This design was run with a modified .lib file in place of the original IHP SG13G2 PDK's. Gate delays, capacitances and power were changed (see the excerpt below), so these are not the results of the original IHP SG13G2. The PDK's .lef, .gds and wire RC files are unchanged.

--- src/rtl/spi_reg_bridge_if.sv ---
// Handshake and register-bank bundle between the SPI byte engine side and spi_reg_bridge.
// master = byte engine / board side, slave = the bridge.
interface spi_reg_bridge_if #(
    parameter int NUM_REGS = 8
);
    logic                  spi_cs;
    logic [7:0]            rx_data;
    logic                  rx_ready;
    logic                  rx_ack;
    logic [7:0]            tx_data;
    logic [NUM_REGS*8-1:0] regs_flat;
    logic                  wr_pulse;
    logic [6:0]            wr_addr;
    logic [7:0]            wr_data;
    logic                  frame_act;

    modport master (
        output spi_cs, rx_data, rx_ready,
        input  rx_ack, tx_data, regs_flat, wr_pulse, wr_addr, wr_data, frame_act
    );

    modport slave (
        input  spi_cs, rx_data, rx_ready,
        output rx_ack, tx_data, regs_flat, wr_pulse, wr_addr, wr_data, frame_act
    );
endinterface

--- src/rtl/spi_reg_bridge.sv ---
// Decodes CS-framed SPI byte streams into reads/writes of a small 8-bit register bank.
// Optional feature macro: SPI_REG_ID_EN (read-only ID byte at address 7'h7F).
module spi_reg_bridge #(
    parameter int         NUM_REGS = 8,
    parameter logic [7:0] ID_VALUE = 8'h5A
) (
    input logic             system_clk,
    input logic             rst_n,
    spi_reg_bridge_if.slave bus
);

    typedef enum logic [1:0] {
        IDLE,
        CMD,
        WR,
        RD
    } state_e;

    state_e     state_q, state_d;
    logic       csMeta_q, csSync_q, csPrev_q;
    logic [1:0] warm_q;
    logic       rdy_q, rdyPrev_q;
    logic [6:0] addr_q, addr_d;
    logic [7:0] tx_q, tx_d;
    logic [7:0] regs_q [NUM_REGS];
    logic       rxAck_q, wrPulse_q;
    logic [6:0] wrAddr_q;
    logic [7:0] wrData_q;

    logic       cs_s, csFall, accept, wrEn;

    assign cs_s   = csSync_q;
    // csPrev_q is held low until the synchroniser carries real pin values, so a CS
    // held low across reset is not mistaken for a fresh frame start.
    assign csFall = csPrev_q & ~cs_s;
    assign accept = rdy_q & ~rdyPrev_q & ~cs_s;

    function automatic logic isMapped(input logic [6:0] a);
`ifdef SPI_REG_ID_EN
        return ({25'd0, a} < 32'(NUM_REGS)) && (a != 7'h7F);
`else
        return ({25'd0, a} < 32'(NUM_REGS));
`endif
    endfunction

    function automatic logic [7:0] rdMux(input logic [6:0] a);
        logic [7:0] rd;
        rd = 8'h00;
        for (int i = 0; i < NUM_REGS; i++) begin
            if (a == 7'(i)) rd = regs_q[i];
        end
`ifdef SPI_REG_ID_EN
        if (a == 7'h7F) rd = ID_VALUE;
`endif
        return rd;
    endfunction

`ifndef SPI_REG_ID_EN
    logic unusedIdValue;
    assign unusedIdValue = ^ID_VALUE;
`endif

    always_comb begin
        state_d = state_q;
        addr_d  = addr_q;
        tx_d    = tx_q;
        wrEn    = 1'b0;
        if (cs_s) begin
            state_d = IDLE;
            tx_d    = 8'h00;
        end else begin
            case (state_q)
                IDLE: begin
                    if (csFall) state_d = CMD;
                end
                CMD: begin
                    if (accept) begin
                        if (bus.rx_data[7]) begin
                            state_d = WR;
                            addr_d  = bus.rx_data[6:0];
                        end else begin
                            state_d = RD;
                            tx_d    = rdMux(bus.rx_data[6:0]);
                            addr_d  = bus.rx_data[6:0] + 7'd1;
                        end
                    end
                end
                WR: begin
                    if (accept) begin
                        wrEn   = isMapped(addr_q);
                        addr_d = addr_q + 7'd1;
                    end
                end
                RD: begin
                    if (accept) begin
                        tx_d   = rdMux(addr_q);
                        addr_d = addr_q + 7'd1;
                    end
                end
                default: state_d = IDLE;
            endcase
        end
    end

    always_ff @(posedge system_clk or negedge rst_n) begin
        if (!rst_n) begin
            csMeta_q  <= 1'b1;
            csSync_q  <= 1'b1;
            csPrev_q  <= 1'b0;
            warm_q    <= 2'b00;
            rdy_q     <= 1'b0;
            rdyPrev_q <= 1'b0;
            state_q   <= IDLE;
            addr_q    <= 7'd0;
            tx_q      <= 8'h00;
            rxAck_q   <= 1'b0;
            wrPulse_q <= 1'b0;
            wrAddr_q  <= 7'd0;
            wrData_q  <= 8'h00;
            for (int i = 0; i < NUM_REGS; i++) regs_q[i] <= 8'h00;
        end else begin
            csMeta_q  <= bus.spi_cs;
            csSync_q  <= csMeta_q;
            warm_q    <= {warm_q[0], 1'b1};
            csPrev_q  <= csSync_q & warm_q[1];
            rdy_q     <= bus.rx_ready;
            rdyPrev_q <= rdy_q;
            state_q   <= state_d;
            addr_q    <= addr_d;
            tx_q      <= tx_d;
            rxAck_q   <= accept;
            wrPulse_q <= wrEn;
            if (wrEn) begin
                wrAddr_q <= addr_q;
                wrData_q <= bus.rx_data;
            end
            for (int i = 0; i < NUM_REGS; i++) begin
                if (wrEn && (addr_q == 7'(i))) regs_q[i] <= bus.rx_data;
            end
        end
    end

    assign bus.rx_ack    = rxAck_q;
    assign bus.tx_data   = tx_q;
    assign bus.wr_pulse  = wrPulse_q;
    assign bus.wr_addr   = wrAddr_q;
    assign bus.wr_data   = wrData_q;
    assign bus.frame_act = ~cs_s;

    for (genvar g = 0; g < NUM_REGS; g++) begin : g_flat
        assign bus.regs_flat[8*g +: 8] = regs_q[g];
    end

endmodule
--- src/flat_wrapper.sv ---
// flat-port wrapper written by rule: the top's interface ports become plain ports
module spi_reg_bridge_flat 
#(
    parameter int         NUM_REGS = 8,
    parameter logic [7:0] ID_VALUE = 8'h5A
)
  (system_clk, rst_n, bus_spi_cs, bus_rx_data, bus_rx_ready, bus_rx_ack, bus_tx_data, bus_regs_flat, bus_wr_pulse, bus_wr_addr, bus_wr_data, bus_frame_act);
  spi_reg_bridge_if #(.NUM_REGS(NUM_REGS)) bus_i ();
  input logic system_clk;
  input logic rst_n;
  input wire logic [$bits(bus_i.spi_cs)-1:0] bus_spi_cs;
  input wire logic [$bits(bus_i.rx_data)-1:0] bus_rx_data;
  input wire logic [$bits(bus_i.rx_ready)-1:0] bus_rx_ready;
  output wire logic [$bits(bus_i.rx_ack)-1:0] bus_rx_ack;
  output wire logic [$bits(bus_i.tx_data)-1:0] bus_tx_data;
  output wire logic [$bits(bus_i.regs_flat)-1:0] bus_regs_flat;
  output wire logic [$bits(bus_i.wr_pulse)-1:0] bus_wr_pulse;
  output wire logic [$bits(bus_i.wr_addr)-1:0] bus_wr_addr;
  output wire logic [$bits(bus_i.wr_data)-1:0] bus_wr_data;
  output wire logic [$bits(bus_i.frame_act)-1:0] bus_frame_act;
  assign bus_i.spi_cs = bus_spi_cs;
  assign bus_i.rx_data = bus_rx_data;
  assign bus_i.rx_ready = bus_rx_ready;
  assign bus_rx_ack = bus_i.rx_ack;
  assign bus_tx_data = bus_i.tx_data;
  assign bus_regs_flat = bus_i.regs_flat;
  assign bus_wr_pulse = bus_i.wr_pulse;
  assign bus_wr_addr = bus_i.wr_addr;
  assign bus_wr_data = bus_i.wr_data;
  assign bus_frame_act = bus_i.frame_act;
  spi_reg_bridge #(.NUM_REGS(NUM_REGS), .ID_VALUE(ID_VALUE)) u_core (.system_clk(system_clk), .rst_n(rst_n), .bus(bus_i));
endmodule
--- config.mk ---
export PLATFORM = ihp-sg13g2
export DESIGN_NAME = spi_reg_bridge_flat
export DESIGN_NICKNAME = d
export VERILOG_FILES = /design/src/rtl/spi_reg_bridge_if.sv /design/src/rtl/spi_reg_bridge.sv /design/src/flat_wrapper.sv
export SDC_FILE = /design/constraint.sdc
export NUM_CORES = 1
export LEC_CHECK = 0
export ABC_AREA = 1
export BUFFER_PORTS_ARGS = -buffer_cell sg13g2_buf_1
export CAP_MARGIN = 20
export CELL_PAD_IN_SITES_DETAIL_PLACEMENT = 1
export CELL_PAD_IN_SITES_GLOBAL_PLACEMENT = 1
export CORE_MARGIN = 17
export CORE_UTILIZATION = 45
export DETAILED_ROUTE_END_ITERATION = 10
export GPL_ROUTABILITY_DRIVEN = 0
export HOLD_SLACK_MARGIN = 0.12
export LIB_FILES = /design/modified/sg13g2_stdcell_typ_1p20V_25C.lib
export PLACE_DENSITY_LB_ADDON = 0.2
export SLEW_MARGIN = 25
export SYNTH_ARGS = -nofsm -noshare
export SYNTH_HDL_FRONTEND = slang
export SYNTH_SLANG_ARGS = --single-unit
export TNS_END_PERCENT = 20
--- constraint.sdc ---
create_clock -name system_clk -period 1.1 [get_ports system_clk]
set_input_delay 0.165 -clock system_clk [delete_from_list [all_inputs] [get_ports system_clk]]
set_output_delay 0.165 -clock system_clk [all_outputs]
set_load 0.01 [all_outputs]
--- ihp-sg13g2_excerpts/config.mk ---
# Some lines of ihp-sg13g2/config.mk
# A value set with ?= is a default, which the design's own settings replace.
export DONT_USE_CELLS += \
sg13g2_lgcp_1 \
sg13g2_sighold \
sg13g2_slgcp_1 \
sg13g2_dfrbp_2
export IO_PLACER_V ?= Metal2
export IO_PLACER_H ?= Metal3
export MIN_ROUTING_LAYER    ?= Metal2
export MAX_ROUTING_LAYER    ?= Metal5
--- ihp-sg13g2_excerpts/tech.lef ---
# Some lines of ihp-sg13g2/lef/sg13g2_tech.lef
LAYER Metal2
  TYPE ROUTING ;
  DIRECTION VERTICAL ;
  PITCH 0.48 ;
  WIDTH 0.20 ;
END Metal2
LAYER Metal3
  TYPE ROUTING ;
  DIRECTION HORIZONTAL ;
  PITCH 0.42 ;
  WIDTH 0.20 ;
END Metal3
LAYER Metal4
  TYPE ROUTING ;
  DIRECTION VERTICAL ;
  PITCH 0.48 ;
  WIDTH 0.20 ;
END Metal4
LAYER Metal5
  TYPE ROUTING ;
  DIRECTION HORIZONTAL ;
  PITCH 0.42 ;
  WIDTH 0.20 ;
END Metal5
# Some lines of ihp-sg13g2/lef/sg13g2_stdcell.lef
SITE CoreSite
  CLASS CORE ;
  SIZE 0.48 BY 3.78 ;
END CoreSite
--- ihp-sg13g2_excerpts/setRC.tcl ---
# Some lines of ihp-sg13g2/setRC.tcl
# kohm/um and pF/um, for estimates until the routed wires are extracted.
set_layer_rc -layer Metal2 -resistance 2.53519E-03 -capacitance 1.69121E-04
set_layer_rc -layer Metal3 -resistance 1.54329E-03 -capacitance 1.82832E-04
set_layer_rc -layer Metal4 -resistance 6.31424E-04 -capacitance 1.66454E-04
set_layer_rc -layer Metal5 -resistance 6.84051E-04 -capacitance 8.57431E-05
set_wire_rc -signal -resistance 2.07259E-03 -capacitance 1.73072E-04
set_wire_rc -clock -resistance 2.48603E-03 -capacitance 1.44812E-04
--- ihp-sg13g2_excerpts/modified/cells.lib ---
/* Modified .lib (not the original IHP SG13G2 values) */
/* An excerpt, not the whole library; the values are the modified ones that the flow read. It holds,
   for a selection of cell families, the type with the most total area after synthesis of the first
   run. Some cells of the worst setup path after layout of the first run are included. Delay tables
   are given for some arcs of that path, cut to the rows and columns near its slews and loads. Of an
   arc's conditions, only those that set its delay on the path are kept. The other tables are
   samples, cut to their first index points. Everything else is left out. */
/* /design/modified/sg13g2_stdcell_typ_1p20V_25C.lib (modified) */
library (sg13g2_stdcell_typ_1p20V_25C) {
  delay_model : table_lookup;
  capacitive_load_unit (1,pf);
  leakage_power_unit : "1pW";
  time_unit : "1ns";
  voltage_unit : "1V";
  nom_voltage : 1.2;
  power_lut_template (POWER_7x7ds1) {
    variable_1 : input_transition_time;
    variable_2 : total_output_net_capacitance;
  }
  lu_table_template (TIMING_DELAY_7x7ds1) {
    variable_1 : input_net_transition;
    variable_2 : total_output_net_capacitance;
  }
  power_lut_template (passive_POWER_7x1ds1) {
    variable_1 : input_transition_time;
  }
  cell (sg13g2_a21oi_1) {
    area : 9.072;
    cell_leakage_power : 65.2519;
    pin (Y) {
      direction : "output";
      function : "!((A1*A2)+B1)";
      max_capacitance : 0.3;
      timing () {
        related_pin : "A1";
        timing_sense : negative_unate;
        timing_type : combinational;
        cell_fall (TIMING_DELAY_7x7ds1) {
          index_1 ("0.0186, 0.0966");
          index_2 ("0.001, 0.0234, 0.039");
          values ( \
            "0.0205333, 0.069824, 0.103118", \
            "0.035689, 0.0916692, 0.125263" \
          );
        }
      }
      internal_power () {
        related_pin : "B1";
        rise_power (POWER_7x7ds1) {
          index_1 ("0.0186, 0.0966");
          index_2 ("0.001, 0.0234, 0.039");
          values ( \
            "0.00160949, 0.00193062, 0.00190099", \
            "0.00156683, 0.00175201, 0.00178648" \
          );
        }
      }
    }
    pin (A1) {
      direction : "input";
      capacitance : 0.00310434;
      rise_capacitance : 0.0030755;
      fall_capacitance : 0.00313318;
    }
    pin (A2) {
      direction : "input";
      capacitance : 0.00314097;
      rise_capacitance : 0.00318869;
      fall_capacitance : 0.00309325;
    }
    pin (B1) {
      direction : "input";
      capacitance : 0.00296464;
      rise_capacitance : 0.00303726;
      fall_capacitance : 0.00289202;
    }
  }
  cell (sg13g2_a22oi_1) {
    area : 10.8486;
    pin (Y) {
      direction : "output";
      function : "!((A1*A2)+(B1*B2))";
      max_capacitance : 0.3;
      timing () {
        related_pin : "B2";
        timing_sense : negative_unate;
        timing_type : combinational;
        when : "(A1 * !A2)";
        cell_fall (TIMING_DELAY_7x7ds1) {
          index_1 ("0.0966, 0.174, 0.3294");
          index_2 ("0.001, 0.0234, 0.039");
          values ( \
            "0.0311222, 0.0886179, 0.122273", \
            "0.038573, 0.107394, 0.14318", \
            "0.0486625, 0.136788, 0.178614" \
          );
        }
      }
    }
    pin (A1) {
      direction : "input";
      capacitance : 0.00319672;
      rise_capacitance : 0.00317299;
      fall_capacitance : 0.00322045;
    }
    pin (A2) {
      direction : "input";
      capacitance : 0.00318856;
      rise_capacitance : 0.00324147;
      fall_capacitance : 0.00313566;
    }
    pin (B1) {
      direction : "input";
      capacitance : 0.00312901;
      rise_capacitance : 0.0032703;
      fall_capacitance : 0.00298772;
    }
    pin (B2) {
      direction : "input";
      capacitance : 0.00310585;
      rise_capacitance : 0.00317115;
      fall_capacitance : 0.00304056;
    }
  }
  cell (sg13g2_buf_8) {
    area : 23.5872;
    cell_leakage_power : 325.564;
    pin (X) {
      direction : "output";
      function : "A";
      max_capacitance : 2.4;
    }
    pin (A) {
      direction : "input";
      capacitance : 0.0125917;
      rise_capacitance : 0.012802;
      fall_capacitance : 0.0123814;
    }
  }
  cell (sg13g2_dfrbpq_1) {
    area : 48.9888;
    cell_leakage_power : 255.258;
    pin (Q) {
      direction : "output";
      function : "IQ";
      max_capacitance : 0.3;
      timing () {
        related_pin : "CLK";
        timing_sense : non_unate;
        timing_type : rising_edge;
        cell_rise (TIMING_DELAY_7x7ds1) {
          index_1 ("0.0186, 0.0966, 0.174");
          index_2 ("0.001, 0.0234");
          values ( \
            "0.0875347, 0.124071", \
            "0.108574, 0.145433", \
            "0.122949, 0.15974" \
          );
        }
      }
    }
    pin (CLK) {
      direction : "input";
      capacitance : 0.00312974;
      rise_capacitance : 0.00335537;
      fall_capacitance : 0.0028665;
      internal_power () {
        rise_power (passive_POWER_7x1ds1) {
          index_1 ("0.0186, 0.0966");
          values ( \
            "0.0086165, 0.00831519" \
          );
        }
      }
    }
    pin (D) {
      direction : "input";
      capacitance : 0.00160417;
      rise_capacitance : 0.00159277;
      fall_capacitance : 0.00161558;
    }
    pin (RESET_B) {
      direction : "input";
      capacitance : 0.00574793;
      rise_capacitance : 0.00575915;
      fall_capacitance : 0.00573857;
    }
    ff (IQ,IQN) {
      clear : "RESET_B'";
      clocked_on : "CLK";
      next_state : "D";
    }
  }
  cell (sg13g2_dlygate4sd3_1) {
    area : 16.3296;
    pin (X) {
      direction : "output";
      function : "A";
      max_capacitance : 0.3;
      timing () {
        related_pin : "A";
        timing_sense : positive_unate;
        timing_type : combinational;
        cell_fall (TIMING_DELAY_7x7ds1) {
          index_1 ("0.0186, 0.0966, 0.174");
          index_2 ("0.001, 0.0234, 0.039");
          values ( \
            "0.35893, 0.437052, 0.476526", \
            "0.402075, 0.480173, 0.51913", \
            "0.438218, 0.516379, 0.555918" \
          );
        }
      }
    }
    pin (A) {
      direction : "input";
      capacitance : 0.00220757;
      rise_capacitance : 0.00218025;
      fall_capacitance : 0.00223491;
    }
  }
  cell (sg13g2_inv_1) {
    area : 5.4432;
    cell_leakage_power : 49.1425;
    pin (Y) {
      direction : "output";
      function : "!(A)";
      max_capacitance : 0.3;
    }
    pin (A) {
      direction : "input";
      capacitance : 0.00346961;
      rise_capacitance : 0.00353223;
      fall_capacitance : 0.00340701;
    }
  }
  cell (sg13g2_inv_2) {
    area : 7.2576;
    pin (Y) {
      direction : "output";
      function : "!(A)";
      max_capacitance : 0.6;
      timing () {
        related_pin : "A";
        timing_sense : negative_unate;
        timing_type : combinational;
        cell_rise (TIMING_DELAY_7x7ds1) {
          index_1 ("0.0966, 0.174");
          index_2 ("0.001, 0.0468");
          values ( \
            "0.0272674, 0.10264", \
            "0.0334745, 0.129685" \
          );
        }
      }
    }
    pin (A) {
      direction : "input";
      capacitance : 0.0068666;
      rise_capacitance : 0.00698944;
      fall_capacitance : 0.00674375;
    }
  }
  cell (sg13g2_mux2_1) {
    area : 18.144;
    cell_leakage_power : 103.462;
    pin (X) {
      direction : "output";
      function : "(!S*A0)+(S*A1)";
      max_capacitance : 0.3;
      timing () {
        related_pin : "A0";
        timing_sense : positive_unate;
        timing_type : combinational;
        cell_rise (TIMING_DELAY_7x7ds1) {
          index_1 ("0.0186, 0.0966");
          index_2 ("0.001, 0.0234");
          values ( \
            "0.0427694, 0.0810001", \
            "0.0619949, 0.100406" \
          );
        }
      }
    }
    pin (A0) {
      direction : "input";
      capacitance : 0.00330885;
      rise_capacitance : 0.00335938;
      fall_capacitance : 0.00325832;
    }
    pin (A1) {
      direction : "input";
      capacitance : 0.00343269;
      rise_capacitance : 0.00348301;
      fall_capacitance : 0.00338236;
    }
    pin (S) {
      direction : "input";
      capacitance : 0.00600987;
      rise_capacitance : 0.00606494;
      fall_capacitance : 0.0059548;
    }
  }
  cell (sg13g2_nand2_1) {
    area : 7.2576;
    cell_leakage_power : 61.7467;
    pin (Y) {
      direction : "output";
      function : "!(A*B)";
      max_capacitance : 0.3;
      timing () {
        related_pin : "A";
        timing_sense : negative_unate;
        timing_type : combinational;
        cell_rise (TIMING_DELAY_7x7ds1) {
          index_1 ("0.0186, 0.0966, 0.174");
          index_2 ("0.001, 0.0234");
          values ( \
            "0.0204462, 0.0781743", \
            "0.039335, 0.116562", \
            "0.0487614, 0.146977" \
          );
        }
      }
      internal_power () {
        related_pin : "B";
        rise_power (POWER_7x7ds1) {
          index_1 ("0.0186, 0.0966");
          index_2 ("0.001, 0.0234");
          values ( \
            "0.00184142, 0.0019807", \
            "0.00169741, 0.0018522" \
          );
        }
      }
    }
    pin (A) {
      direction : "input";
      capacitance : 0.00354969;
      rise_capacitance : 0.003601;
      fall_capacitance : 0.00349839;
    }
    pin (B) {
      direction : "input";
      capacitance : 0.00366309;
      rise_capacitance : 0.00380812;
      fall_capacitance : 0.00351805;
    }
  }
  cell (sg13g2_nor2_1) {
    area : 7.2576;
    cell_leakage_power : 33.9986;
    pin (Y) {
      direction : "output";
      function : "!(A+B)";
      max_capacitance : 0.3;
      timing () {
        related_pin : "B";
        timing_sense : negative_unate;
        timing_type : combinational;
        cell_fall (TIMING_DELAY_7x7ds1) {
          index_1 ("0.0186, 0.0966, 0.174");
          index_2 ("0.001, 0.0234");
          values ( \
            "0.0138214, 0.0464566", \
            "0.0272138, 0.075462", \
            "0.0343625, 0.0971189" \
          );
        }
      }
    }
    pin (A) {
      direction : "input";
      capacitance : 0.0044698;
      rise_capacitance : 0.0044279;
      fall_capacitance : 0.00451169;
    }
    pin (B) {
      direction : "input";
      capacitance : 0.00429102;
      rise_capacitance : 0.00439937;
      fall_capacitance : 0.00418265;
    }
  }
  cell (sg13g2_nor3_2) {
    area : 16.3296;
    pin (Y) {
      direction : "output";
      function : "!(A+B+C)";
      max_capacitance : 0.6;
      timing () {
        related_pin : "B";
        timing_sense : negative_unate;
        timing_type : combinational;
        cell_rise (TIMING_DELAY_7x7ds1) {
          index_1 ("0.0186, 0.0966, 0.174, 0.3294");
          index_2 ("0.0468, 0.078");
          values ( \
            "0.169719, 0.256186", \
            "0.188047, 0.274856", \
            "0.204545, 0.29152", \
            "0.236046, 0.325149" \
          );
        }
      }
    }
    pin (A) {
      direction : "input";
      capacitance : 0.00846674;
      rise_capacitance : 0.00837005;
      fall_capacitance : 0.00856344;
    }
    pin (B) {
      direction : "input";
      capacitance : 0.00845515;
      rise_capacitance : 0.00845272;
      fall_capacitance : 0.00845756;
    }
    pin (C) {
      direction : "input";
      capacitance : 0.00819062;
      rise_capacitance : 0.00844243;
      fall_capacitance : 0.00793879;
    }
  }
  cell (sg13g2_o21ai_1) {
    area : 9.072;
    cell_leakage_power : 58.2544;
    pin (Y) {
      direction : "output";
      function : "!((A1+A2)*B1)";
      max_capacitance : 0.3;
      timing () {
        related_pin : "A1";
        timing_sense : negative_unate;
        timing_type : combinational;
        cell_rise (TIMING_DELAY_7x7ds1) {
          index_1 ("0.0186, 0.0966");
          index_2 ("0.001, 0.0234, 0.039");
          values ( \
            "0.0461206, 0.154303, 0.228379", \
            "0.0657903, 0.176662, 0.250934" \
          );
        }
      }
    }
    pin (A1) {
      direction : "input";
      capacitance : 0.00370871;
      rise_capacitance : 0.0038106;
      fall_capacitance : 0.00360681;
    }
    pin (A2) {
      direction : "input";
      capacitance : 0.00367466;
      rise_capacitance : 0.00388029;
      fall_capacitance : 0.00346903;
    }
    pin (B1) {
      direction : "input";
      capacitance : 0.00353059;
      rise_capacitance : 0.00362958;
      fall_capacitance : 0.0034316;
    }
  }
  cell (sg13g2_or3_1) {
    area : 12.7008;
    cell_leakage_power : 84.1269;
    pin (X) {
      direction : "output";
      function : "(A+B+C)";
      max_capacitance : 0.3;
      timing () {
        related_pin : "A";
        timing_sense : positive_unate;
        timing_type : combinational;
        cell_rise (TIMING_DELAY_7x7ds1) {
          index_1 ("0.0186, 0.0966");
          index_2 ("0.001, 0.0234, 0.039");
          values ( \
            "0.0367971, 0.0753523, 0.100267", \
            "0.0601019, 0.0988819, 0.123774" \
          );
        }
      }
    }
    pin (A) {
      direction : "input";
      capacitance : 0.00345033;
      rise_capacitance : 0.0034644;
      fall_capacitance : 0.00343627;
    }
    pin (B) {
      direction : "input";
      capacitance : 0.00336175;
      rise_capacitance : 0.00341063;
      fall_capacitance : 0.00331287;
    }
    pin (C) {
      direction : "input";
      capacitance : 0.0031961;
      rise_capacitance : 0.00332419;
      fall_capacitance : 0.00306802;
    }
  }
  cell (sg13g2_tiehi) {
    area : 7.2576;
    cell_leakage_power : 23.8071;
    pin (L_HI) {
      direction : "output";
      function : "1";
    }
  }
}
(results with the modified .lib)
# Word-level counts from Yosys, hierarchy flattened
# Index checks and enable logic that the tools add are counted.
dict set report word_totals {
  input_bits 12
  out_inout_bits 90
  elab_cells 104
  register_bits 105
}
dict set report op_classes {
  muxes 33
  n_bitwise 6
  add_sub_neg 2
  n_reduce_logical 18
  order_cmp 1
  eq_ne 23
}
# cell n
set ops {}
lappend ops {{8-bit two-way mux} 20}
lappend ops {{7-bit by 3-bit == test with 1-bit output (second input constant)} 8}
lappend ops {{7-bit by 2-bit == test with 1-bit output (second input constant)} 4}
lappend ops {{7-bit two-way mux} 3}
lappend ops {{8-bit one-hot mux with 2 select lines} 1}
lappend ops {{7-bit by 1-bit adder with 7-bit output (second input constant)} 2}
lappend ops {{7-bit by 1-bit == test with 1-bit output (second input constant)} 2}
lappend ops {{7-bit logical NOT} 2}
lappend ops {{7-bit one-hot mux with 2 select lines} 1}
lappend ops {{3-bit by 1-bit inequality test with 1-bit output (second input constant)} 3}
lappend ops {{1-bit logical AND} 8}
lappend ops {{4-bit AND reduction} 2}
lappend ops {{7-bit by 4-bit < comparator with 1-bit output (second input constant)} 1}
lappend ops {{2-bit two-way mux} 3}
lappend ops {{3-bit nonzero test} 2}
lappend ops {{1-bit bitwise AND} 4}
lappend ops {{2-bit == test (second input constant)} 2}
lappend ops {{1-bit two-way mux} 4}
lappend ops {{2-bit by 1-bit inequality test with 1-bit output (second input constant)} 2}
lappend ops {{2-bit one-hot mux with 2 select lines} 1}
lappend ops {{3-bit by 2-bit inequality test with 1-bit output (second input constant)} 1}
lappend ops {{3-bit AND reduction} 1}
lappend ops {{2-bit by 1-bit == test with 1-bit output (second input constant)} 1}
lappend ops {{2-bit logical NOT} 1}
lappend ops {{3 further kinds} 4}

# Longest topological paths before layout
# Gate-level depths: netlist of the first run.
dict set report depth {
  depth_word 13
  mapped_depth 11
  depth_no_buf 11
}

# Worst setup path before layout of the first run
# OpenSTA, ideal clock, no wires.
dict set report synth_timing {
  path_type {input to register}
  start {input bus_rx_data[5]}
  end {register u_core.tx_q[0], in the netlist u_core.bus.tx_data[0]}
  cell_stages 11
  required_time_ns 1.037
  setup_slack_ns 0.285
  arrival_time_ns 0.752
  cell_sequence {buf_8 -> nor2_1 -> nand2_1 -> buf_4 -> nor3_2 -> nand2_1 -> nand2_1 -> nor2_1 -> a21oi_1 -> a21oi_1 -> inv_1}
}
dict set report synth_via {
  elab_chain_len 13
  elab_cells_between_ends 20
}
# item line
set synth_rtl {}
lappend synth_rtl {{start, declared} flat_wrapper.sv:12} ;# input wire logic [$bits(bus_i.rx_data)-1:0] bus_rx_data;
lappend synth_rtl {{7-bit logical NOT} spi_reg_bridge.sv:50} ;# if (a == 7'(i)) rd = regs_q[i];
lappend synth_rtl {{8-bit two-way mux (7 in a row)} spi_reg_bridge.sv:50}
lappend synth_rtl {{8-bit two-way mux (*)} spi_reg_bridge.sv:50}
lappend synth_rtl {{8-bit two-way mux (*)} spi_reg_bridge.sv:78} ;# if (bus.rx_data[7]) begin
lappend synth_rtl {{8-bit two-way mux (*)} spi_reg_bridge.sv:77} ;# if (accept) begin
lappend synth_rtl {{8-bit one-hot mux with 2 select lines (*)} spi_reg_bridge.sv:72} ;# case (state_q)
lappend synth_rtl {{8-bit two-way mux (*)} spi_reg_bridge.sv:68} ;# if (cs_s) begin
lappend synth_rtl {{end signal, assigned} spi_reg_bridge.sv:130} ;# tx_q <= tx_d;
lappend synth_rtl {{end, declared} spi_reg_bridge.sv:24} ;# logic [7:0] tx_q, tx_d;
# Every way passes the cells marked *; elsewhere a longest branch is shown, timed or not. The select of a mux whose other input is x is not followed.
# A chain may end at the register's enable or synchronous reset.

# Worst setup path in the final report of the first run
dict set report layout_timing {
  start {input bus_rx_data[2]}
  end {register u_core.tx_q[1], in the netlist u_core.bus.tx_data[1]}
}
# Same word-level chain as after synthesis.

# Cells and area after synthesis of the first run, for the excerpt's cell types
# cell n total_area_um2
set synth_cell_usage {}
lappend synth_cell_usage {dfrbpq_1 105 5143.8}
lappend synth_cell_usage {a21oi_1 78 707.6}
lappend synth_cell_usage {nand2_1 89 645.9}
lappend synth_cell_usage {nor2_1 73 529.8}
lappend synth_cell_usage {mux2_1 26 471.7}
lappend synth_cell_usage {a22oi_1 29 314.6}
lappend synth_cell_usage {nor3_2 19 310.3}
lappend synth_cell_usage {o21ai_1 33 299.4}
lappend synth_cell_usage {inv_1 47 255.8}
lappend synth_cell_usage {buf_8 10 235.9}
lappend synth_cell_usage {inv_2 14 101.6}
lappend synth_cell_usage {or3_1 8 101.6}
lappend synth_cell_usage {tiehi 1 7.3}
lappend synth_cell_usage {{other types (12)} 62 684.0}
lappend synth_cell_usage {{all cells} 594 9809.4}

# Slew, load and delay along the final worst setup path of the first run
# Loads are pin plus wire capacitance. Wire resistance can move a delay away from a plain table lookup.
dict set report layout_path_start {
  path_type {input to register}
  port_arrival_ns 0.1650
}
# cell arc edge_in_out input_wire_delay_ns input_transition_ns fanout load_cap_pF cell_delay_ns
set layout_arcs {}
lappend layout_arcs {dlygate4sd3_1 {A to X} {fall to fall} 0.0000 0.0001 1 0.0049 0.3622}
lappend layout_arcs {buf_1 {A to X} {fall to fall} 0.0000 0.0420 4 0.0422 0.1591}
lappend layout_arcs {inv_2 {A to Y} {fall to rise} 0.0016 0.1354 3 0.0227 0.0709}
lappend layout_arcs {nand2_2 {A to Y} {rise to fall} 0.0002 0.0589 4 0.0396 0.1187}
lappend layout_arcs {nor3_2 {B to Y} {fall to rise} 0.0004 0.1177 8 0.0657 0.2445}
lappend layout_arcs {a22oi_1 {B2 to Y} {rise to fall} 0.0008 0.2717 1 0.0074 0.0682}
lappend layout_arcs {nand2_1 {A to Y} {fall to rise} 0.0001 0.0582 1 0.0103 0.0580}
lappend layout_arcs {nor2_1 {B to Y} {rise to fall} 0.0001 0.0518 1 0.0082 0.0322}
lappend layout_arcs {a21oi_1 {A1 to Y} {fall to rise} 0.0001 0.0246 1 0.0079 0.0467}
lappend layout_arcs {a21oi_1 {A1 to Y} {rise to fall} 0.0001 0.0523 1 0.0046 0.0354}
lappend layout_arcs {inv_1 {A to Y} {fall to rise} 0.0000 0.0266 1 0.0044 0.0266}
dict set report layout_path_end {
  arrival_time_ns 1.3911
  required_time_ns 1.4083
  setup_slack_ns 0.0172
}

(results with the modified .lib)
==> summary.md, run 1 <==
| Metric | Value |
|---|---|
| Placeable core region | 21,200 um^2 |
| Total via count in the routed design | 5,079 |
| Cell total after placement | 753 |
| Count of antenna-violating nets left after detailed routing | 0 |
| F_max | 924 MHz |
| Slew Limit Headroom | 0.857 |
| Library cells used by synthesis | 25 |
| Actual transition at the worst max-transition pin | 359 ps |
| Final Total Pwr | 0.00929 W |
| Setup Viol. Count Final | 0 |
| Area of the multi-input gates | 3970 um^2 |
| Hold/Removal Path Class | primary input to register |
| Critical Path Fanout Max | 8 |
| Vias in the first global route | 5,222 |
| Iter 0 DRT Violations | 360 |
| Proportion of synthesized chip area in sequential cells | 0.524 |
| Buffer depth of the longest clock path | 2 |
| Share of power burned in the clock network | 0.440 |
| Synthesized area per cell | 16.5 um^2 |
| Violations in the final reports | max-fanout violations |
| Grt Metal2 use | 0.275 |
| Critical Setup Path Class | primary input to register |
| Final Slew Violations | 0 |
| Die boundary width | 182 um |
| Number of buffers added by the clock tree synthesis step | 17 |
| Most used routing layer | Metal2 |
| Count of input and output buffers | 101 |
| Global router's overall resource usage | 0.111 |
| Largest net degree at the start of global routing | 17 |
| P per Cell Area | 765 nW/um^2 |
| Half-perimeter wire length of the detailed placement result | 20,800 um |
| Number of detailed-routing iterations run before antenna repair | 4 |
| Leading post-synthesis cells by cell area | sg13g2_dfrbpq_1 52%, sg13g2_a21oi_1 7.2%, sg13g2_nand2_1 6.6% |
| Clock root buffer | sg13g2_buf_8 |
| Clock tree from TritonCTS | done |
| WHS | 141 ps |
| Peak supply drop | 9.52 mV |
| Synth warnings | 1 |
| Switching power | 0.00217 W |
| Critical Path RT | 1410 ps |
| Area share of the largest cell type after synthesis | 0.524 |
| Internal Dissipation | 0.00712 W |
| Vias per inst | 6.40 |
| Setup repair after global routing missed its margin | true |
| Maximum Capacitance Violations | 0 |
| First-pass GRT wire length | 40,200 um |
| Overflow after GRT | 0 |
| Number of nets in the synthesized netlist | 606 |
| Die ar. | 33,000 um^2 |
| Commonest cells after routing, fill and taps aside | 153 x sg13g2_buf_1, 105 x sg13g2_dfrbpq_1, 88 x sg13g2_nand2_1, 78 x sg13g2_a21oi_1, 73 x sg13g2_nor2_1 |
| Initial core utilization | 0.463 |
| Final worst-path cycle share | 0.984 |
| Number of cell rows | 38 |
| Startpoint Class | primary input |
| Count of nets after finishing | 801 |
| Deepest level of the CTS H-tree | 4 |
| Most common cell after layout, fill and taps aside | sg13g2_buf_1 |
| Metal3 usage in global routing | 0.175 |
| CTS sink count | 105 |
| Sw Share | 0.234 |
| Post-synth design cell area | 9810 um^2 |
| Clock Pin Slew Worst Setup and Hold Paths | 30 ps |
| Routed wire length | 26,800 um |
| Share of cells above drive strength 1 | 0.137 |
| Final critical-path required period | 1080 ps |
| Average wire per cell in the routed design | 33.7 um |
| Pins over their fanout limit | 1 |
| Seq pwr share | 0.445 |
| Y dimension of the die | 182 um |
| Drc violations | 0 |
| Share of power burned in combinational logic | 0.115 |
| Minimum setup slack among reg-to-reg paths | 100 ps |
| Cell leakage power | 248 nW |
| Number of instances in the synthesized netlist | 594 |
| Largest area contributor in the netlist | sg13g2_dfrbpq_1 |
| Run status | finished with violations |
| Number of hold violations in the final report | 0 |
| Flops & latches, synth | 105 |
| Non-filler cells, final | 794 |
| FILL cells | 1,421 |
| Number of tap instances | 0 |
| Initial antenna violation count | 0 |
| Clock Skews | 19.9 ps |
| Number of inserted diodes | 0 |
| Setup TNS Final | 0 ps |
| Critical Path End Type | register |
| Area added between synthesis and finish | 23.8% |
| Fraction of Metal4 tracks used by global routing | 0.00393 |
| Clock insertion delay at the later pin of the skew report | 380 ps |
| Top Ports | 102 |
| Critical path arrival | 1390 ps |
| Reg area | 5140 um^2 |
==> worst max-delay path, stage by stage <==
cell,delay (ps)
sg13g2_dlygate4sd3_1,360
sg13g2_buf_1,160
sg13g2_inv_2,70
sg13g2_nand2_2,120
sg13g2_nor3_2,240
sg13g2_a22oi_1,70
sg13g2_nand2_1,60
sg13g2_nor2_1,30
sg13g2_a21oi_1,50
sg13g2_a21oi_1,40
sg13g2_inv_1,30
==> cell type report <==
cell class | count | area share
inverter | 64 | 0.0321
timing repair buffer | 192 | 0.152
multi-input combinational | 408 | 0.326
sequential | 105 | 0.423
tie | 1 | 0.000597
clock buffer | 24 | 0.0659
==> Yosys cell counts <==
library cell     count
sg13g2_dfrbpq_1    105
sg13g2_nand2_1      89
sg13g2_a21oi_1      78
sg13g2_nor2_1       73
sg13g2_inv_1        47
sg13g2_o21ai_1      33
sg13g2_a22oi_1      29
sg13g2_mux2_1       26
sg13g2_nor2b_1      20
sg13g2_nor3_2       19
sg13g2_inv_2        14
sg13g2_buf_8        10
sg13g2_nor2_2       10
sg13g2_a221oi_1      8
sg13g2_nand2_2       8
sg13g2_or3_1         8
sg13g2_a21oi_2       3
sg13g2_buf_2         3
sg13g2_buf_4         3
sg13g2_inv_4         3
sg13g2_nand4_1       1
sg13g2_nor2b_2       1
sg13g2_nor3_1        1
sg13g2_nor4_1        1
sg13g2_tiehi         1
==> stage by stage <==
| step | utilization | cell area [um^2] | worst slack (ps) |
|---|---|---|---|
| after floorplan | - | 9810 | 285 |
| after detailed placement | 0.522 | 11000 | -10.3 |
| after CTS | 0.570 | 12100 | 17.9 |
| after global placement | 0.522 | 11000 | 45.5 |
| after global routing | 0.574 | 12100 | -38.6 |
| final | 0.574 | 12100 | 17.2 |
==> metal layers <==
metal	wire length (um)	up-vias	part of all wire
Metal1	-	2493	-
Metal2	13600	2417	0.51
Metal3	11900	160	0.44
Metal4	1200	9	0.045
Metal5	83	-	0.0031
==> sequential cells by signal, indices dropped and copies added (netlist names) <==
signal / cells
u_core.bus.wr_pulse: 1
u_core.rdy_q: 1
u_core.bus.rx_ack: 1
u_core.bus.wr_data: 8
u_core.bus.regs_flat: 64
u_core.state_q: 2
u_core.rdyPrev_q: 1
u_core.csSync_q: 1
u_core.bus.tx_data: 8
u_core.csMeta_q: 1
u_core.warm_q: 2
u_core.bus.wr_addr: 7
u_core.csPrev_q: 1
u_core.addr_q: 7
==> final timing paths <==
kind | startpoint | to | cells after the start
max in group asynchronous | rst_n | u_core.bus.regs_flat[21] | 2
min reg2reg | u_core.warm_q[1] | u_core.csPrev_q | 1
max | bus_rx_data[2] | u_core.bus.tx_data[1] | 11
max reg2reg | u_core.rdy_q | u_core.bus.regs_flat[62] | 9
min | bus_rx_data[0] | u_core.addr_q[0] | 5
min in group asynchronous | rst_n | u_core.bus.regs_flat[48] | 2
==> kinds of logic (layout without fill, tap and decap cells) <==
| kind of cell | Yosys count | after routing | share of synthesized area |
|---|---|---|---|
| other cells | 1 | 1 | 0.000740 |
| compound gates | 151 | 151 | 0.151 |
| simple gates | 231 | 231 | 0.205 |
| flops | 105 | 105 | 0.524 |
| mux | 26 | 26 | 0.0481 |
| buf+inv | 80 | 280 | 0.0710 |
==> power groups by stage <==
stage          Sequential [W]  Clock [W]  Combinational, W
2_1_floorplan         0.00417          0          0.000618
3_3_place_gp          0.00416          0          0.000993
3_5_place_dp          0.00417          0           0.00103
4_1_cts               0.00414    0.00414           0.00107
5_1_grt               0.00415    0.00429           0.00117
6_report              0.00414    0.00409           0.00107
==> what timing repair did <==
| action | 4_1_cts | 5_1_grt |
|---|---|---|
| setup buffers | 0 | 4 |
| endpoints found under the hold margin | 25 | 0 |
| setup endpoints to repair | 0 | 19 |
| gates resized for setup | 0 | 2 |
| hold buffers | 13 | 0 |
No activity file was read; power rests on OpenSTA's default activity.
==> inputs of run 2 (changes only) <==
- CORE_UTILIZATION: 45 -> 28
(results with the modified .lib)
==> run 2 against run 1 <==
The run still ends with max-fanout violations unresolved; critical path depth shrank 3; global-route usage shrank 2.9 points; clock-buffer cell count is the same; hold slack gained 7.5 ps; sequential power is essentially flat; first-iteration DRC count shrank 33%; core utilization shrank 22 points; sequential share of layout area is essentially flat; non-clock buffer count grew 2; largest cell class unchanged.
==> summary.md, run 2 (synthesis results as in run 1) <==
| Metric | Value |
|---|---|
| Actual transition at the worst max-transition pin | 321 ps (-38.1 ps) |
| Die ar. | 48,900 um^2 (+48%) |
| Clock root buffer | sg13g2_buf_8 |
| Area added between synthesis and finish | 23.9% (about the same) |
| Violations in the final reports | max-fanout violations |
| Vias in the first global route | 5,372 (+2.9%) |
| Die boundary width | 221 um (+22%) |
| Final Slew Violations | 0 (unchanged) |
| Share of cells above drive strength 1 | 0.147 (+0.00971) |
| Vias per inst | 6.24 (-2.4%) |
| Buffer depth of the longest clock path | 2 (unchanged) |
| Reg area | 5140 um^2 (unchanged) |
| Clock Pin Slew Worst Setup and Hold Paths | 30 ps (about the same) |
| Number of cell rows | 49 (+29%) |
| Critical Path End Type | register |
| Critical Path RT | 1390 ps (-20 ps) |
| Initial core utilization | 0.284 (-0.180) |
| Half-perimeter wire length of the detailed placement result | 23,300 um (+12%) |
| Average wire per cell in the routed design | 37.0 um (+9.7%) |
| Drc violations | 0 (unchanged) |
| Clock insertion delay at the later pin of the skew report | 370 ps (about the same) |
| Placeable core region | 34,600 um^2 (+63%) |
| Number of tap instances | 0 (unchanged) |
| Slew Limit Headroom | 0.872 (+0.0152) |
| Clock Skews | 3.75 ps (-16.1 ps) |
| Final critical-path required period | 1050 ps (-35.2 ps) |
| Hold/Removal Path Class | register to register |
| Final Total Pwr | 0.00934 W (+0.45%) |
| Y dimension of the die | 221 um (+22%) |
| Iter 0 DRT Violations | 241 (-33%) |
| FILL cells | 2,466 (+74%) |
| Most common cell after layout, fill and taps aside | sg13g2_buf_1 |
| Peak supply drop | 12.4 mV (+30%) |
| Critical path arrival | 1340 ps (-50 ps) |
| Critical Setup Path Class | register to register |
| Setup Viol. Count Final | 0 (unchanged) |
| Area of the multi-input gates | 3970 um^2 (unchanged) |
| Final worst-path cycle share | 0.952 (-0.0320) |
| Pins over their fanout limit | 1 (unchanged) |
| Count of nets after finishing | 803 (+0.25%) |
| Startpoint Class | register |
| Number of inserted diodes | 0 (unchanged) |
| Overflow after GRT | 0 (unchanged) |
| Top Ports | 102 (unchanged) |
| F_max | 955 MHz (+3.4%) |
| Routed wire length | 29,500 um (+10%) |
| Clock tree from TritonCTS | done |
| Commonest cells after routing, fill and taps aside | 150 x sg13g2_buf_1, 105 x sg13g2_dfrbpq_1, 88 x sg13g2_nand2_1, 78 x sg13g2_a21oi_1, 73 x sg13g2_nor2_1 |
| Number of detailed-routing iterations run before antenna repair | 6 (+2) |
| Post-Place Setup Slack | -23.1 ps (-12.8 ps) |
| Maximum Capacitance Violations | 0 (unchanged) |
| Number of hold violations in the final report | 0 (unchanged) |
| First-pass GRT wire length | 43,400 um (+8.0%) |
| Setup TNS Final | 0 ps (unchanged) |
| Design area | 12,200 um^2 (about the same) |
| Number of buffers added by the clock tree synthesis step | 17 (unchanged) |
| Total via count in the routed design | 4,968 (-2.2%) |
| Placement-stage cell area | 11,200 um^2 (+1.0%) |
| Largest net degree at the start of global routing | 17 (unchanged) |
| Setup repair after global routing missed its margin | false |
| Critical Path Fanout Max | 8 (unchanged) |
| P per Cell Area | 768 nW/um^2 (+0.44%) |
| Global router's overall resource usage | 0.0816 (-0.0290) |
| Cell leakage power | 594 nW (+140%) |
| Number of flip-flops in the largest register | 64 (unchanged) |
| Count of input and output buffers | 101 (unchanged) |
| Run status | finished with violations |
| CTS sink count | 105 (unchanged) |
| Deepest level of the CTS H-tree | 4 (unchanged) |
| Initial antenna violation count | 0 (unchanged) |
| Worst path setup slack after routing | 52.4 ps (+35.2 ps) |
| Count of antenna-violating nets left after detailed routing | 0 (unchanged) |
## run 2: power breakdown
part	total, W	internal [W]	switching (W)
clock network	0.00412	0.00274	0.00138
logic	0.00108	0.000354	0.000726
registers	0.00413	0.00403	0.000104
total	0.00934	0.00712	0.00221
## run 2: final timing paths
check / startpoint / end / slack, ps / cells past startpoint
setup / recovery: u_core.state_q[1] / u_core.bus.regs_flat[4] / 50 / 8
hold / removal: u_core.warm_q[1] / u_core.csPrev_q / 150 / 1
setup reg to reg: u_core.state_q[1] / u_core.bus.regs_flat[4] / 50 / 8
hold reg to reg: u_core.warm_q[1] / u_core.csPrev_q / 150 / 1
max in group asynchronous: rst_n / u_core.rdyPrev_q / 590 / 3
min in group asynchronous: rst_n / u_core.bus.regs_flat[1] / 290 / 2
## run 2: what timing repair did
item,in CTS,in global routing
endpoints found under the hold margin,14,2
hold buffers,10,1
setup buffers,0,1
setup endpoints to repair,0,8
gates resized for setup,0,1
## run 2: cell type report
cell class / instances / share of cell area
Timing Repair Buffer: 194 / 0.152
Multi-Input combinational cell: 408 / 0.326
Tie cell: 1 / 0.000597
Sequential cell: 105 / 0.423
Clock buffer: 24 / 0.0659
Inverter: 64 / 0.0321
## run 2: critical path, cell delays in order, from the launching register on
cell,delay [ps]
sg13g2_dfrbpq_1,120
sg13g2_inv_2,60
sg13g2_nor3_2,70
sg13g2_nand4_1,130
sg13g2_buf_4,170
sg13g2_nor2b_1,130
sg13g2_buf_1,190
sg13g2_nand2_1,70
sg13g2_o21ai_1,30
## run 2: routing by layer
layer   share of wire  wire length (um)  global-route usage
Metal5        0.00044                13                   0
Metal4          0.030               889            0.000449
Metal3           0.48             14100               0.141
Metal2           0.49             14500               0.189
## run 2: metrics by stage
step,util,cells,hold slack (ps)
floorplan,-,594,102
global placement,0.323,761,103
detailed placement,0.323,761,102
CTS,0.351,795,126
global route,0.351,796,144
finish,0.351,796,149
==> inputs of run 3 (changes only) <==
- ABC_AREA: 1 -> default
(results with the modified .lib)
==> run 3 against run 2 <==
The run still ends with max-fanout violations unresolved; wire length down 5.5%; die area up 1.5%; critical endpoint is now u_core.bus.regs_flat[10]; cell count down 15%; global-route usage down 0.61 points; via count down 9.2%; combinational power down 30%; sequential share of layout area down 0.22 points.
==> summary.md, run 3 <==
| Metric | Value |
|---|---|
| Run status | finished with violations |
| Violations in the final reports | max-fanout violations |
| Top Ports | 102 (unchanged) |
| F_max | 977 MHz (+2.4%) |
| Count of nets after finishing | 686 (-15%) |
| Commonest cells after routing, fill and taps aside | 167 x sg13g2_buf_1, 105 x sg13g2_dfrbpq_1, 101 x sg13g2_mux2_1, 27 x sg13g2_o21ai_1, 23 x sg13g2_a21oi_1 |
| Number of hold violations in the final report | 0 (unchanged) |
| Clock Pin Slew Worst Setup and Hold Paths | 30 ps (about the same) |
| Most numerous cell in the Yosys netlist | sg13g2_dfrbpq_1 |
| Critical Path Fanout Max | 3 (-5) |
| Total via count in the routed design | 4,511 (-9.2%) |
| CTS sink count | 105 (unchanged) |
| Library cells used by synthesis | 34 (+36%) |
| Average wire per cell in the routed design | 41.0 um (+11%) |
| Proportion of synthesized chip area in sequential cells | 0.515 (-0.00907) |
| Number of inserted diodes | 0 (unchanged) |
| Critical Path End Type | register |
| Routed wire length | 27,800 um (-5.5%) |
| Design area | 12,200 um^2 (+0.52%) |
| Y dimension of the die | 223 um (+0.74%) |
| Number of detailed-routing iterations run before antenna repair | 4 (-2) |
| Setup Viol. Count Final | 0 (unchanged) |
| Critical Path RT | 1400 ps (about the same) |
| Peak supply drop | 9.42 mV (-24%) |
| Post-synth design cell area | 9980 um^2 (+1.8%) |
| Iter 0 DRT Violations | 225 (-6.6%) |
| Initial antenna violation count | 0 (unchanged) |
| Die boundary width | 223 um (+0.74%) |
| Largest net degree at the start of global routing | 17 (unchanged) |
| Clock Skews | 6.42 ps (+2.67 ps) |
| P per Cell Area | 745 nW/um^2 (-3.1%) |
| Startpoint Class | register |
| Synth warnings | 1 (unchanged) |
| Share of cells above drive strength 1 | 0.0913 (-0.0557) |
| Post-CTS setup buffers | 0 (unchanged) |
| Pins over their fanout limit | 1 (unchanged) |
| Final worst-path cycle share | 0.930 (-0.0219) |
| Die ar. | 49,600 um^2 (+1.5%) |
| Placement-stage cell area | 11,300 um^2 (+1.3%) |
| Vias in the first global route | 4,924 (-8.3%) |
| Final Total Pwr | 0.00909 W (-2.6%) |
| Number of buffers added by the clock tree synthesis step | 17 (unchanged) |
| Vias per inst | 6.64 (+6.4%) |
| Dominant register cell in the synthesized netlist | sg13g2_dfrbpq_1 |
| Synthesized area per cell | 20.2 um^2 (+22%) |
| Global router's overall resource usage | 0.0755 (-0.00610) |
| Deepest level of the CTS H-tree | 4 (unchanged) |
| Flops & latches, synth | 105 (unchanged) |
| Leading post-synthesis cells by cell area | sg13g2_dfrbpq_1 52%, sg13g2_mux2_1 18%, sg13g2_mux4_1 3.4% |
| Cell total after placement | 649 (-15%) |
| Overflow after GRT | 0 (unchanged) |
| Most common cell after layout, fill and taps aside | sg13g2_buf_1 |
| Count of input and output buffers | 101 (unchanged) |
| Drc violations | 0 (unchanged) |
| Maximum Capacitance Violations | 0 (unchanged) |
| Non-filler cells, final | 679 (-15%) |
| FILL cells | 2,374 (-3.7%) |
| Number of cell rows | 49 (unchanged) |
| Buffer depth of the longest clock path | 2 (unchanged) |
| Final Slew Violations | 0 (unchanged) |
| First-pass GRT wire length | 40,900 um (-5.6%) |
| Largest area contributor in the netlist | sg13g2_dfrbpq_1 |
| Slew Limit Headroom | 0.904 (+0.0315) |
| Clock tree from TritonCTS | done |
| Number of instances in the synthesized netlist | 494 (-17%) |
| Placeable core region | 34,900 um^2 (+0.77%) |
| Final critical-path required period | 1020 ps (-24.1 ps) |
| Actual transition at the worst max-transition pin | 242 ps (-79.0 ps) |
| Half-perimeter wire length of the detailed placement result | 22,200 um (-4.7%) |
| Count of antenna-violating nets left after detailed routing | 0 (unchanged) |
| Number of flip-flops in the largest register | 64 (unchanged) |
| Initial core utilization | 0.286 (+0.00277) |
| Setup repair after global routing missed its margin | true |
| Hold/Removal Path Class | register to register |
| Area share of the largest cell type after synthesis | 0.515 (-0.00907) |
| Critical path arrival | 1330 ps (about the same) |
| Area added between synthesis and finish | 22.4% |
| Clock root buffer | sg13g2_buf_8 |
| Critical Setup Path Class | register to register |
| Number of tap instances | 0 (unchanged) |
| WHS | 112 ps (-36.7 ps) |
| Clock insertion delay at the later pin of the skew report | 370 ps (about the same) |
| Leading cell types by count after synthesis | 105 x sg13g2_dfrbpq_1, 101 x sg13g2_mux2_1, 34 x sg13g2_buf_1 |
| Cell leakage power | 603 nW (+1.6%) |
| Number of nets in the synthesized netlist | 506 (-17%) |
## run 3: cell count changes after synthesis, moves of 14 or more
cell	before	now
sg13g2_nor3_2	19	1
sg13g2_a21oi_1	78	23
sg13g2_nor2_1	73	18
sg13g2_inv_2	14	0
sg13g2_nand2_1	89	19
sg13g2_buf_1	0	34
sg13g2_mux2_1	26	101
sg13g2_inv_1	47	13
## run 3: cell type report
type / instances / area, um^2 / share of cell area
Timing Repair Buffer: 205 / 1790 / 0.147
Clock buffer: 24 / 800 / 0.0655
Tie cell: 1 / 7.26 / 0.000594
Multi-Input combinational cell: 331 / 4400 / 0.360
Sequential cell: 105 / 5140 / 0.421
Inverter: 13 / 70.8 / 0.00579
## run 3: what timing repair did
| action | CTS | global route |
|---|---|---|
| endpoints found under the setup margin | 0 | 9 |
| resized for setup | 0 | 2 |
| hold endpoints to repair | 7 | 0 |
| hold buffers | 6 | 0 |
## run 3: report_power, final
part / internal [W] / switching [W]
logic: 0.000359 / 0.000397
registers: 0.00408 / 0.000131
clock network: 0.00274 / 0.00139
total: 0.00718 / 0.00191
## run 3: cell families after synthesis
| kind of cell | after synthesis | share of synthesized area |
|---|---|---|
| AOI/OAI and AO/OA | 95 | 0.102 |
| xor gates and xnor gates | 6 | 0.00872 |
| buffers and inverters | 57 | 0.0438 |
| DFF | 105 | 0.515 |
| muxes | 110 | 0.218 |
| other | 1 | 0.000727 |
| and+or+nand+nor | 120 | 0.111 |
## run 3: metal layers
layer / vias up / track usage / routed length [um]
Metal5: - / 0 / 0
Metal2: 2208 / 0.186 / 14900
Metal3: 44 / 0.123 / 12700
Metal4: 0 / 0 / 240
Metal1: 2259 / - / -
## run 3: worst paths after layout
check	start	endpoint	slack [ps]	depth (start not counted)
max in group asynchronous	rst_n	u_core.csSync_q	670	4
max reg2reg	u_core.addr_q[3]	u_core.bus.regs_flat[10]	80	7
min reg2reg	u_core.csMeta_q	u_core.csSync_q	110	0
min	u_core.csMeta_q	u_core.csSync_q	110	0
min in group asynchronous	rst_n	u_core.bus.regs_flat[18]	170	3
max	u_core.addr_q[3]	u_core.bus.regs_flat[10]	80	7
## run 3: worst max-delay path: stages, from the launching register on
cell             delay (ps)
sg13g2_dfrbpq_1         110
sg13g2_nor4_2           120
sg13g2_nand4_1          130
sg13g2_buf_4            120
sg13g2_nor3_1           150
sg13g2_nand2_1          120
sg13g2_buf_1            140
sg13g2_mux2_1            80
## run 3: per-stage QoR
stage	setup slack, ps	TNS, ps	util
3_5_place_dp	45.1	0	0.325
2_1_floorplan	24.3	0	-
3_3_place_gp	48.9	0	0.325
4_1_cts	14.2	0	0.350
6_report	76.5	0	0.350
5_1_grt	-13.6	-62.1	0.350
